$ cat config.mk
export PLATFORM = ihp-sg13g2
export DESIGN_NAME = split_mode_scheduler
export DESIGN_NICKNAME = d
export VERILOG_FILES = /design/src/rtl/split_mode_scheduler_pkg.sv /design/src/rtl/split_mode_scheduler_counter.sv /design/src/rtl/split_mode_scheduler.sv
export SDC_FILE = /design/constraint.sdc
export NUM_CORES = 1
export LEC_CHECK = 0
export BUFFER_PORTS_ARGS = -buffer_cell sg13g2_buf_2
export CORE_MARGIN = 20
export CORE_UTILIZATION = 55
export DETAILED_ROUTE_END_ITERATION = 8
export GPL_TIMING_DRIVEN = 0
export PLACE_DENSITY = 0.91
export SYNTH_ARGS = -nofsm -noshare
export SYNTH_HDL_FRONTEND = slang
export SYNTH_HIERARCHICAL = 1
export SYNTH_SLANG_ARGS = --single-unit
$ cat constraint.sdc
create_clock -name clock -period 1.8 [get_ports clock]
set_input_delay 0.36 -clock clock [delete_from_list [all_inputs] [get_ports clock]]
set_output_delay 0.36 -clock clock [all_outputs]
set_load 0.01 [all_outputs]
$ cat src/rtl/split_mode_scheduler_pkg.sv
`default_nettype none
// +----------------------------------------------------------------------+
// | split_mode_scheduler_pkg                                             |
// | Shared encodings and sizing for the per-thread barrel controllers.   |
// | Rev 1.0                                                              |
// +----------------------------------------------------------------------+
package split_mode_scheduler_pkg;

   localparam int THREAD_COUNT_DEF = 8;
   localparam int THREAD_WIDTH_DEF = 3;
   localparam int ADDR_WIDTH_DEF   = 10;
   localparam logic [ADDR_WIDTH_DEF-1:0] CFG_ADDR_DEF = 10'h3F0;

   typedef enum logic [1:0] {
      MODE_OFF     = 2'b00,
      MODE_STICKY  = 2'b01,
      MODE_ONESHOT = 2'b10,
      MODE_RSVD    = 2'b11
   } split_mode_e;

   // Reserved code is stored but never asks for a split.
   function automatic logic mode_drives_split(input logic [1:0] mode);
      return (mode == MODE_STICKY) || (mode == MODE_ONESHOT);
   endfunction

endpackage
`default_nettype wire

$ cat src/rtl/split_mode_scheduler_counter.sv
`default_nettype none
// +----------------------------------------------------------------------+
// | thread_round_robin_counter                                           |
// | Free-running wrapping thread counter, async active-low reset.        |
// | Rev 1.0                                                              |
// +----------------------------------------------------------------------+
module thread_round_robin_counter
   import split_mode_scheduler_pkg::*;
#(
   parameter int COUNT = THREAD_COUNT_DEF,
   parameter int WIDTH = THREAD_WIDTH_DEF
) (
   input  logic             clock,
   input  logic             reset_n,
   output logic [WIDTH-1:0] count
);

   localparam logic [WIDTH-1:0] LAST = WIDTH'(COUNT - 1);

   logic [WIDTH-1:0] count_q;
   logic [WIDTH-1:0] count_d;

   always_comb begin
      count_d = (count_q == LAST) ? '0 : count_q + 1'b1;
   end

   always_ff @(posedge clock or negedge reset_n) begin
      if (!reset_n) begin
         count_q <= '0;
      end else begin
         count_q <= count_d;
      end
   end

   assign count = count_q;

endmodule
`default_nettype wire

$ cat src/rtl/split_mode_scheduler.sv
`default_nettype none
// +----------------------------------------------------------------------+
// | split_mode_scheduler                                                 |
// | Per-thread split-mode control for the barrel D-address splitter.     |
// | Rev 1.0                                                              |
// +----------------------------------------------------------------------+
module split_mode_scheduler
   import split_mode_scheduler_pkg::*;
#(
   parameter int THREAD_COUNT = THREAD_COUNT_DEF,
   parameter int THREAD_WIDTH = THREAD_WIDTH_DEF,
   parameter int ADDR_WIDTH   = ADDR_WIDTH_DEF,
   parameter logic [ADDR_WIDTH-1:0] CFG_ADDR = CFG_ADDR_DEF
) (
   input  logic                      clock,
   input  logic                      reset_n,
   input  logic                      cfg_wren,
   input  logic [ADDR_WIDTH-1:0]     cfg_addr,
   input  logic [1:0]                cfg_data,
   input  logic [THREAD_WIDTH-1:0]   cfg_thread,
   output logic [THREAD_WIDTH-1:0]   issue_thread,
   output logic                      split,
   output logic [THREAD_WIDTH-1:0]   split_thread,
   output logic [2*THREAD_COUNT-1:0] mode_state
);

   logic                                cfg_accept;
   logic [THREAD_COUNT-1:0][1:0]        mode_vec;
   logic                                split_q;
   logic                                split_d;
   logic [THREAD_WIDTH-1:0]             split_thread_q;
   logic [THREAD_WIDTH-1:0]             split_thread_d;

   thread_round_robin_counter #(
      .COUNT (THREAD_COUNT),
      .WIDTH (THREAD_WIDTH)
   ) u_rr_counter (
      .clock   (clock),
      .reset_n (reset_n),
      .count   (issue_thread)
   );

   assign cfg_accept = cfg_wren && (cfg_addr == CFG_ADDR);

   generate
      for (genvar t = 0; t < THREAD_COUNT; t++) begin : g_thread
         localparam logic [THREAD_WIDTH-1:0] TID = THREAD_WIDTH'(t);

         logic [1:0] mode_q;
         logic [1:0] mode_d;
         logic [1:0] pend_q;
         logic [1:0] pend_d;
         logic       pend_v_q;
         logic       pend_v_d;
         logic       issuing;
         logic       write_hit;

         assign issuing   = (issue_thread == TID);
         assign write_hit = cfg_accept && (cfg_thread == TID);

         // Commit moves the OLD pending value; a same-cycle write is re-armed for next rotation.
         always_comb begin
            mode_d   = mode_q;
            pend_d   = pend_q;
            pend_v_d = pend_v_q;
            if (issuing && pend_v_q) begin
               mode_d   = pend_q;
               pend_v_d = 1'b0;
            end else if (issuing && (mode_q == MODE_ONESHOT)) begin
               mode_d = MODE_OFF;
            end
            if (write_hit) begin
               pend_d   = cfg_data;
               pend_v_d = 1'b1;
            end
         end

         always_ff @(posedge clock or negedge reset_n) begin
            if (!reset_n) begin
               mode_q   <= MODE_OFF;
               pend_q   <= MODE_OFF;
               pend_v_q <= 1'b0;
            end else begin
               mode_q   <= mode_d;
               pend_q   <= pend_d;
               pend_v_q <= pend_v_d;
            end
         end

         assign mode_vec[t] = mode_q;
      end
   endgenerate

   always_comb begin
      split_d        = mode_drives_split(mode_vec[issue_thread]);
      split_thread_d = issue_thread;
   end

   always_ff @(posedge clock or negedge reset_n) begin
      if (!reset_n) begin
         split_q        <= 1'b0;
         split_thread_q <= '0;
      end else begin
         split_q        <= split_d;
         split_thread_q <= split_thread_d;
      end
   end

   assign split        = split_q;
   assign split_thread = split_thread_q;
   assign mode_state   = mode_vec;

endmodule
`default_nettype wire

## Yosys cells after proc, flatten, opt, wreduce, memory -nomap -nowiden

Cells that the tools add are included.
W data, S select, Z words.

- Equal/unequal tests: 25
- Reduce and logical (&&, ||, !) cells: 44
- Multipliers: 0
- Bitwise logic cells: 0
- Add/sub/neg operators: 1
- Magnitude comparators: 1
- Multiplexer cells: 35
- Shift operators: 0
- Div/mod/pow operators: 0

Operators with widths:

| cell | count |
|---|---|
| $mux W2 | 17 |
| $reduce_bool A2 Y1 | 16 |
| $logic_and A1 B1 Y1 | 25 |
| $eq A3 B3 Y1 const B | 8 |
| $eq A2 B2 Y1 const B | 9 |
| $mux W1 | 16 |
| $eq A3 B2 Y1 const B | 4 |
| $eq A10 B10 Y1 const B | 1 |
| $bmux W2 S3 | 1 |
| $eq A3 B1 Y1 const B | 2 |
| $logic_not A3 Y1 | 2 |
| $lt A3 B4 Y1 const B | 1 |
| $add A3 B1 Y3 const B | 1 |
| $mux W3 | 1 |
| $eq A2 B1 Y1 const B | 1 |
| $logic_or A1 B1 Y1 | 1 |

- Bits in writable memories: 0
- Memory bits (read-only): 0
- Input bits: 18
- Bits in latches: 0
- Register bits: 47
- Memories: 0
- Output and inout bits: 23

## Longest topological paths before layout

Gate-level depths: netlist of run 1.

- Word-level depth: 4
- Gate-level depth with buffers: 6
- Gate-level depth less buffers: 5

## Hierarchy

Netlist of run 1, hierarchy kept.

By module, submodules not included:

| module | instances | cells an instance | area each (um^2) |
|---|---|---|---|
| split_mode_scheduler | 1 | 190 | 3705.0 |
| thread_round_robin_counter | 1 | 7 | 192.3 |

## Worst setup path before layout of run 1

OpenSTA, ideal clock, no wires.

- Path kind: input -> register
- From: input cfg_addr[8]
- To: register g_thread[0].pend_q[0]
- Data required time: 1.678 ns
- Stages: 4
- Setup time: 0.122 ns
- Path slack: 0.584 ns
- Buffers on the path: 0
- Arrival: 1.094 ns
- Cells stage by stage: nand4_1 -> or3_1 -> nor4_2 -> mux2_1

- Longest elaborated chain between the ends: 3

RTL lines:

| item | RTL line | source |
|---|---|---|
| start: declaration | split_mode_scheduler.sv:18 | `input logic [ADDR_WIDTH-1:0] cfg_addr,` |
| $eq A10 B10 Y1 | split_mode_scheduler.sv:43 | `assign cfg_accept = cfg_wren && (cfg_addr == CFG_ADDR);` |
| $logic_and A1 B1 Y1 | split_mode_scheduler.sv:43 |  |
| $logic_and A1 B1 Y1 | split_mode_scheduler.sv:59 | `assign write_hit = cfg_accept && (cfg_thread == TID);` |
| end signal: assignment | split_mode_scheduler.sv:85 | `pend_q <= pend_d;` |
| end: declaration | split_mode_scheduler.sv:51 | `logic [1:0] pend_q;` |

No other way between the ends.
A chain may end at the register's enable or synchronous reset.

## Final worst setup path of run 1

- From: register u_rr_counter.count_q[1], in the netlist u_rr_counter/count[1]
- To: register g_thread[7].mode_q[0]

- Longest elaborated chain between the ends: 3
- Elaborated cells on any way between the ends: 5
- Classes of those cells: eq/ne: 1; mux: 1; reduce/logical: 3

RTL lines:

| item | RTL line | source |
|---|---|---|
| start: declaration | split_mode_scheduler_counter.sv:20 | `logic [WIDTH-1:0] count_q;` |
| start signal: assignment | split_mode_scheduler_counter.sv:31 | `count_q <= count_d;` |
| $eq A3 B3 Y1 * | split_mode_scheduler.sv:58 | `assign issuing = (issue_thread == TID);` |
| $logic_and A1 B1 Y1, on equally long branches | split_mode_scheduler.sv:66, split_mode_scheduler.sv:69 |  |
| $mux W2 or $reduce_bool A2 Y1 (tied branches) | - |  |
| end signal: assignment | split_mode_scheduler.sv:84 | `mode_q <= mode_d;` |
| end: declaration | split_mode_scheduler.sv:49 | `logic [1:0] mode_q;` |

Every way passes the cells marked *; elsewhere a longest branch is shown, timed or not.

==> impl_metrics.toml, run 1 <==
[run_status]
status = "finished clean"

[timing]
max_freq_mhz = 670
min_period_over_period = 0.829
fin_worst_skew_ps = 3.37
rsz0062_at_grt = "no"
setup_viol = 0
hold_violations = 0
min_period_ps = 1490
worst_pin_slew_ps = 237
whs_ps = 288
final.setup.tns_ps = 0
drv_fanout = 0
slew_headroom = 0.906
maxSlewViolCount = 0

[cells_and_area]
design_area_sq_um = 4490
layout.nets = 279
drive_gt1_frac = 0.223
area_delta_synth_final_pct = 15.2
antenna_cells = 0

[setup_path]
cp_top_family = "buffers and inverters"
cpMostUsedCell = "buf_2"
crit_type = "reg2reg"
worstReg2RegEnd = "g_thread[7].mode_q[0]"
cp_data_arrival_time_ps = 1610
slowest_delay_ps = 250
slowest_stage = "dfrbpq_1"
worstPathCellList = "buf_2 > buf_2 > buf_1 > buf_2 > buf_1 > nand4_1 > mux2_1"
critPathLaunchType = "register"
r2r_slack_ps = 310
reg2regPathDepth = 7
crit_buf_inv = 5
cp.required_ps = 1920
r2r_start = "u_rr_counter/count[1]"
critPathMaxFanout = 8
crit_start = "u_rr_counter/count[1]"
cp-end-kind = "register"

[pwr]
p_per_area_nw_per_um2 = 409
finalPower_mw = 1.84
peakVddDrop_uv = 3240
p_leak_nw = 163

[clock_tree]
htreeDepth = 3
cts_buffer_depth = 2
hold_buffers = 0
clk_pin_slew_worst_paths_ps = 40
cts_made_buffers = 9
cts_tree = "built"
cts_setup_buffers = 0
cts-resized-gates = 0
clockRootBuffer = "buf_4"
insertion_delay_ps = 230
cts_sinks = 47

[placement]
dp.final_hpwl_microns = 5390
placed_cell_area_sq_um = 4350
port_buffers = 40
gp_congestion = 0.547

[hold_path]
min_delay_path_depth = 0
min_from = "u_rr_counter/count[1]"
worstHoldPathType = "reg2reg"
holdPathEnd = "split_thread[1]"

[floorplan]
num_io_pins = 41
fp.coreArea_sq_um = 6670
tap_cells = 0
die_x_microns = 124
initial_utilization = 0.584
fp.dieH_microns = 124
die_area_sq_um = 15400
row_count = 21

[drt]
wl_microns = 7090
post_drt_wl_per_cell_microns = 27.3
vias = 1659
viasPerCell = 6.38
drtPass1Iterations = 4
drc = 0
detail-route-antenna-nets = 0
drtIter0Drc = 91

[synth]
synth_top_area_share = 0.591
synth_nets = 215
synth_top_cell_by_area = "dfrbpq_1"
avgSynthCellArea_sq_um = 19.8
netlist_top_cells_area = "dfrbpq_1 (59%), mux2_1 (10%), o21ai_1 (5.1%)"
ys_seq_elements = 47
synth_cell_types = 25
yosys_warnings = 4
synth_cells = 197
synth_area_sq_um = 3900
yosysSeqAreaShare = 0.591

[global_route]
antenna_found_initial = 0
grt_pass1_vias = 1727
grt_overflow = 0
grt_use_total = 0.0656
grt_pass1_wl_microns = 11300
grt_max_degree = 9

[job]
maxCapViolCount = 0
-- cells in the mapped netlist --
library cell / n
a21o_1: 4
a21oi_1: 3
buf_1: 2
buf_2: 3
buf_4: 1
dfrbpq_1: 47
inv_1: 14
mux2_1: 22
mux4_1: 1
nand2_1: 21
nand2_2: 1
nand2b_1: 8
nand3_1: 9
nand3b_1: 4
nand4_1: 5
nor2_1: 7
nor2b_1: 10
nor3_2: 2
nor4_1: 3
nor4_2: 2
o21ai_1: 22
or2_1: 2
or3_1: 1
xnor2_1: 2
xor2_1: 1
-- worst max-delay path by stage --
| stage | to | slack [ps] | cells past startpoint |
|---|---|---|---|
| global route | g_thread[7].mode_q[1] | 200 | 8 |
| CTS | g_thread[7].mode_q[0] | 310 | 7 |
| detailed placement | g_thread[7].mode_q[0] | 360 | 7 |
| global placement | g_thread[0].pend_q[0] | 430 | 5 |
| floorplan | g_thread[0].pend_q[0] | 580 | 4 |
| finish | g_thread[7].mode_q[0] | 310 | 7 |
-- stage by stage --
step | util | setup WS [ps] | std cells
after floorplan | - | 584 | 197
after global placement | 0.639 | 427 | 237
after detailed placement | 0.653 | 362 | 250
after CTS | 0.673 | 314 | 260
after global routing | 0.673 | 201 | 260
final | 0.673 | 307 | 260
-- cell type report --
| cell class | instances | area, sq um |
|---|---|---|
| inverter | 14 | 76.2 |
| timing repair buffer | 53 | 457 |
| clock buffer | 9 | 131 |
| sequential | 47 | 2300 |
| buffer | 6 | 56.2 |
| multi-input combinational | 130 | 1460 |
| fill | 314 | 2180 |
| clock inverter | 1 | 5.44 |
-- per-layer routing --
metal | GRT usage | wire length (microns) | up-vias
Metal1 | - | - | 844
Metal2 | 0.161 | 3680 | 761
Metal3 | 0.104 | 3120 | 52
Metal4 | 0.00544 | 276 | 2
Metal5 | 0 | 10 | -
-- state kept, by name (all words and copies together) (netlist names) --
signal and cells:
split_thread 3, split 1, g_thread.mode_q 16, g_thread.pend_q 16, u_rr_counter/count 3, g_thread.pend_v_q 8
-- power breakdown --
group          switching [mW]  internal, mW
clock network           0.213         0.185
registers            0.000340          1.39
logic                  0.0276        0.0153
total                   0.241          1.60
-- cells by family after synthesis --
| kind of cell | share of synthesized area |
|---|---|
| mux | 0.112 |
| xor+xnor | 0.0112 |
| compound gates | 0.0712 |
| simple gates | 0.181 |
| buf+inv | 0.0340 |
| flops | 0.591 |
-- placed cells by master (no fill, tap or decap), drive strengths merged, types with 4 or more instances in the layout --
cell type,Yosys,routed
a21o,4,4
buf,6,68
dfrbpq,47,47
inv,14,15
mux2,22,22
nand2,22,22
nand2b,8,8
nand3,9,9
nand3b,4,4
nand4,5,5
nor2,7,7
nor2b,10,10
nor4,5,5
o21ai,22,22
(Power assumes the default switching activity.)
==> run 2: changes to the inputs <==
- ABC_AREA: not set -> 1
- CORE_UTILIZATION: 55 -> 51
- PLACE_DENSITY: 0.91 -> 0.88
- clock period: 1.8 -> 1.3 ns (I/O delays scaled with it)
==> run 2 against run 1 <==
  * Sequential share of layout area down 4.5 points
  * Wire length rose by 9.3%
  * Combinational power rose by 47%
  * Area after synthesis increased by 11%
  * Non-clock buffer count increased by 1
  * Maximum frequency rose by 26%
  * Synthesized cell count is 39% higher
  * Flip-flop and latch count stayed put
  * Power is 40% higher
  * Final cell count up 30%
  * Sequential power up 39%
  * Worst setup slack got worse by 190 ps
  * Critical path type unchanged
  * Largest power group unchanged
==> impl_metrics.toml, run 2 <==
[run_status]
status = "finished clean"

[drt]
post_drt_wl_per_cell_microns = 22.9
wl_microns = 7750
metal4WireLength_microns = 340
metal2Wirelength_microns = 4170
drtPass1Iterations = 4
detail-route-antenna-nets = 0
drtIter0Drc = 104
route.metal3.wl_microns = 3240
viasPerCell = 5.84
vias = 1974
drc = 0

[cells_and_area]
layout.nets = 357
utilization = 0.618
fillers = 405
antenna_cells = 0
reg_top3 = "g_thread.mode_q: 16 flops, g_thread.pend_q: 16 flops, g_thread.pend_v_q: 8 flops"
drive_gt1_frac = 0.260
mostFrequentLayoutCell = "nand2_1"
area_delta_synth_final_pct = 14.1
design_area_sq_um = 4930
layout_common_cells = "nand2_1 (75), dfrbpq_1 (46), buf_2 (44)"

[synth]
synth-compound-area-share = 0.0588
synth_top_area_share = 0.533
yosys_warnings = 4
synth_mux_area_frac = 0.0252
synth_xor_area_frac = 0.00336
synth_top_cell_by_area = "dfrbpq_1"
synth_nets = 292
netlist_top_cells_area = "dfrbpq_1 (53%), nand2_1 (13%), nand3_1 (5.5%)"
avgSynthCellArea_sq_um = 15.8
ys_seq_elements = 47
synthTopCellsByCount = "nand2_1 (75), dfrbpq_1 (47), inv_1 (26), nand3_1 (26), o21ai_1 (22)"
yosysMostFrequentCell = "nand2_1"
synth_comb_area_leader = "simple AND/OR/NAND/NOR gates"
synth_cells = 274
synth_cell_types = 21
synth-simple-area-share = 0.310
synthFlopType = "dfrbpq_1"
synth_area_sq_um = 4320
yosysSeqAreaShare = 0.533

[global_route]
grt_use_total = 0.0657
grt_pass1_vias = 1971
grt_max_degree = 9
grt_overflow = 0
grt_pass1_wl_microns = 12700
antenna_found_initial = 0

[pwr]
p_seq_frac = 0.760
finalPower_mw = 2.57
power.share.clock = 0.215
swShare = 0.132
peakVddDrop_uv = 2960
p_int_mw = 2.23
p_per_area_nw_per_um2 = 521
switching_power_uw = 338
p_comb_frac = 0.025
p_leak_nw = 219

[clock_tree]
cts_tree = "built"
cts_sinks = 47
cts_made_buffers = 9
cts_buffer_depth = 2
htreeDepth = 3
clk_pin_slew_worst_paths_ps = 40
clockRootBuffer = "buf_4"
insertion_delay_ps = 230

[floorplan]
initial_utilization = 0.542
num_io_pins = 41
fp.dieH_microns = 132
die_area_sq_um = 17400
row_count = 23
tap_cells = 0
fp.coreArea_sq_um = 7970
die_x_microns = 132

[setup_path]
worstPathCellList = "buf_8 > buf_2 > nor2_2 > inv_1 > nor3_2 > mux2_1"
cp_top_family = "buffers and inverters"
path_depth = 6
cp-end-kind = "register"
crit_type = "reg2reg"
cp.required_ps = 1420
slowest_delay_ps = 250
crit_buf_inv = 3
cp_data_arrival_time_ps = 1300
critPathLaunchType = "register"
reg2regPathDepth = 6
slowest_stage = "dfrbpq_1"
critPathMaxFanout = 8

[timing]
slew_headroom = 0.890
fin_worst_skew_ps = 5.30
setup_viol = 0
drv_fanout = 0
maxSlewViolCount = 0
final.setup.tns_ps = 0
min_period_over_period = 0.912
rsz0062_at_grt = "no"
min_period_ps = 1190
max_freq_mhz = 844
hold_violations = 0
final.setup.worst_slack_ps = 115
worst_pin_slew_ps = 276

[placement]
gp_congestion = 0.551
dp.final_hpwl_microns = 6230
placed_cell_area_sq_um = 4780
dp_slack_ps = 1.85
port_buffers = 40

[hold_path]
worstHoldPathType = "reg2reg"
min_delay_path_depth = 0

[job]
maxCapViolCount = 0
==> run 2: path summary, 6_finish.rpt <==
kind / start / endpoint / slack (ps)
min in group asynchronous: reset_n / split / 370
min reg2reg: u_rr_counter/count[2] / split_thread[2] / 250
max: u_rr_counter/count[0] / g_thread[0].mode_q[0] / 110
max reg2reg: u_rr_counter/count[0] / g_thread[0].mode_q[0] / 110
max in group asynchronous: reset_n / g_thread[3].mode_q[1] / 380
min: u_rr_counter/count[2] / split_thread[2] / 250
==> run 2: logic make-up after synthesis <==
group,Yosys count
buf+inv,35
mux,6
simple gates,157
compound gates,28
flops,47
xor+xnor,1
==> run 2: stage by stage <==
| step | std cells | hold slack [ps] |
|---|---|---|
| detailed placement | 328 | 272 |
| global route | 338 | 253 |
| CTS | 338 | 257 |
| finish | 338 | 255 |
| global placement | 314 | 260 |
| floorplan | 274 | 265 |
==> run 2: repair_timing <==
action                     in CTS  in global routing
hold buffers                    0                  0
setup endpoints to repair       2                  8
resized for setup               1                  4
setup buffers                   0                  0
pin swaps                       0                  1
==> run 2: per-layer routing <==
metal	part of all wire	vias to the layer above	global-route usage
Metal1	-	1041	-
Metal2	0.54	880	0.179
Metal3	0.42	53	0.0947
Metal4	0.044	0	0
Metal5	0	-	0
==> run 2: cell type report <==
cell class                      instances  area, sq um  share of cell area
Multi-Input combinational cell        192         1710               0.348
Buffer                                  6          132              0.0269
Inverter                               29          167              0.0339
Timing Repair Buffer                   54          472              0.0958
Sequential cell                        47         2300               0.468
Clock inverter                          1         5.44             0.00110
Clock buffer                            9          131              0.0265
==> run 2: power by group through the flow <==
stage | clock network (mW) | registers (mW) | logic [mW]
5_1_grt | 0.609 | 1.95 | 0.0701
6_report | 0.553 | 1.95 | 0.0632
3_3_place_gp | 0 | 1.98 | 0.0549
4_1_cts | 0.564 | 1.95 | 0.0636
3_5_place_dp | 0 | 1.97 | 0.0635
2_1_floorplan | 0 | 1.98 | 0.0138
==> run 3: changes to the inputs <==
- CORE_UTILIZATION: 51 -> 55
- PLACE_DENSITY: 0.88 -> 0.9
- clock period: 1.3 -> 1.5 ns (I/O delays scaled with it)
==> run 3 against run 2 <==
  * Clock skew increased by 2.5 ps
  * Register-to-register slack better by 60 ps
  * Worst setup slack gained 62 ps
  * Flip-flop and latch count unchanged
  * Via count shrank 2.0%
  * Combinational power decreased by 12%
  * Worst hold slack better by 25 ps
  * Non-clock buffer count unchanged
  * Cell area fell by 0.15%
==> impl_metrics.toml, run 3 (same netlist as run 2, synthesis figures left out) <==
[global_route]
grt_pass1_vias = 1989
grt_use_total = 0.0693
grt_max_degree = 9
grt_overflow = 0
grt_pass1_wl_microns = 12500
antenna_found_initial = 0

[floorplan]
fp.dieH_microns = 129
die_area_sq_um = 16500
initial_utilization = 0.588
tap_cells = 0
num_io_pins = 41
die_x_microns = 129
row_count = 22
fp.coreArea_sq_um = 7340

[setup_path]
crit_type = "reg2reg"
crit_buf_inv = 2
cp.required_ps = 1610
cp-end-kind = "register"
critPathMaxFanout = 8
cp_top_family = "simple AND/OR/NAND/NOR gates"
slowest_delay_ps = 270
critPathLaunchType = "register"
cp_data_arrival_time_ps = 1430
worstPathCellList = "buf_8 > buf_1 > nand2_1 > nor2_1 > nand2b_1 > nor2_1 > nor2_1 > nand2_1 > nand2_1"
slowest_stage = "dfrbpq_1"

[timing]
final.setup.worst_slack_ps = 177
maxSlewViolCount = 0
fin_worst_skew_ps = 7.84
rsz0062_at_grt = "no"
slew_headroom = 0.883
final.setup.tns_ps = 0
max_freq_mhz = 756
drv_fanout = 0
min_period_over_period = 0.882
whs_ps = 280
setup_viol = 0
hold_violations = 0
worst_pin_slew_ps = 293
min_period_ps = 1320

[job]
maxCapViolCount = 0

[clock_tree]
cts_buffer_depth = 2
cts_made_buffers = 9
clockRootBuffer = "buf_4"
hold_buffers = 0
insertion_delay_ps = 230
cts_setup_buffers = 0
cts_tree = "built"
cts_sinks = 47
htreeDepth = 3
clk_pin_slew_worst_paths_ps = 50
cts-resized-gates = 0

[cells_and_area]
mostFrequentLayoutCell = "nand2_1"
layout.nets = 357
drive_gt1_frac = 0.249
layout_common_cells = "nand2_1 (75), dfrbpq_1 (47), buf_2 (41)"
reg_top3 = "g_thread.mode_q: 16 flops, g_thread.pend_q: 16 flops, g_thread.pend_v_q: 8 flops"
design_area_sq_um = 4920
area_delta_synth_final_pct = 14.0
antenna_cells = 0
layoutNonFillerInstCount = 338

[placement]
dp.cells = 328
dp_slack_ps = 121
dp.final_hpwl_microns = 6210
gp_congestion = 0.564
placed_cell_area_sq_um = 4780
port_buffers = 40

[drt]
vias = 1935
wl_microns = 7730
drtIter0Drc = 110
viasPerCell = 5.72
detail-route-antenna-nets = 0
drc = 0
post_drt_wl_per_cell_microns = 22.9
drtPass1Iterations = 4

[pwr]
switching_power_uw = 286
p_int_mw = 1.93
swShare = 0.129
p_per_area_nw_per_um2 = 451
p_leak_nw = 175
peakVddDrop_uv = 4930
power.share.clock = 0.213
p_comb_frac = 0.025
p_seq_frac = 0.762

[run_status]
status = "finished clean"

[hold_path]
worstHoldPathType = "reg2reg"
## run 3: changes by cell type in the layout (fill, tap and decap cells not counted)
cell | before | now
buf_2 | 44 | 41
dfrbpq_2 | 1 | 0
dfrbpq_1 | 46 | 47
buf_1 | 10 | 13
## run 3: power by group through the flow
stage	logic (mW)	clock network, mW	registers [mW]
after global routing	0.0612	0.537	1.69
final	0.0554	0.472	1.69
after CTS	0.0559	0.491	1.69
after floorplan	0.0120	0	1.71
after global placement	0.0491	0	1.71
after detailed placement	0.0559	0	1.71
## run 3: path summary, 6_finish.rpt
path                                             from                     to  slack (ps)  cells past startpoint
worst max-delay path            u_rr_counter/count[0]                  split         180                      9
worst min-delay path            u_rr_counter/count[2]        split_thread[2]         280                      0
worst max register to register  u_rr_counter/count[0]                  split         180                      9
worst min register to register  u_rr_counter/count[2]        split_thread[2]         280                      0
max in group asynchronous                     reset_n  g_thread[2].mode_q[0]         630                      4
min in group asynchronous                     reset_n   g_thread[4].pend_v_q         410                      2
## run 3: final cells by class
class                           instances  area (sq um)
Buffer                                  6           132
Inverter                               29           167
Multi-Input combinational cell        192          1710
Fill cell                             376          2430
Clock inverter                          1          5.44
Timing Repair Buffer                   54           466
Clock buffer                            9           131
Sequential cell                        47          2300
## run 3: through the flow
stage | power, mW | util
floorplan | 1.72 | -
global placement | 1.76 | 0.637
detailed placement | 1.77 | 0.651
CTS | 2.24 | 0.669
global route | 2.28 | 0.670
finish | 2.22 | 0.670
## run 3: metal layers
metal,part of all wire,wire length [microns],track usage
Metal3,0.44,3410,0.109
Metal4,0.038,291,0.00173
Metal5,0,0,0
Metal2,0.52,4030,0.174
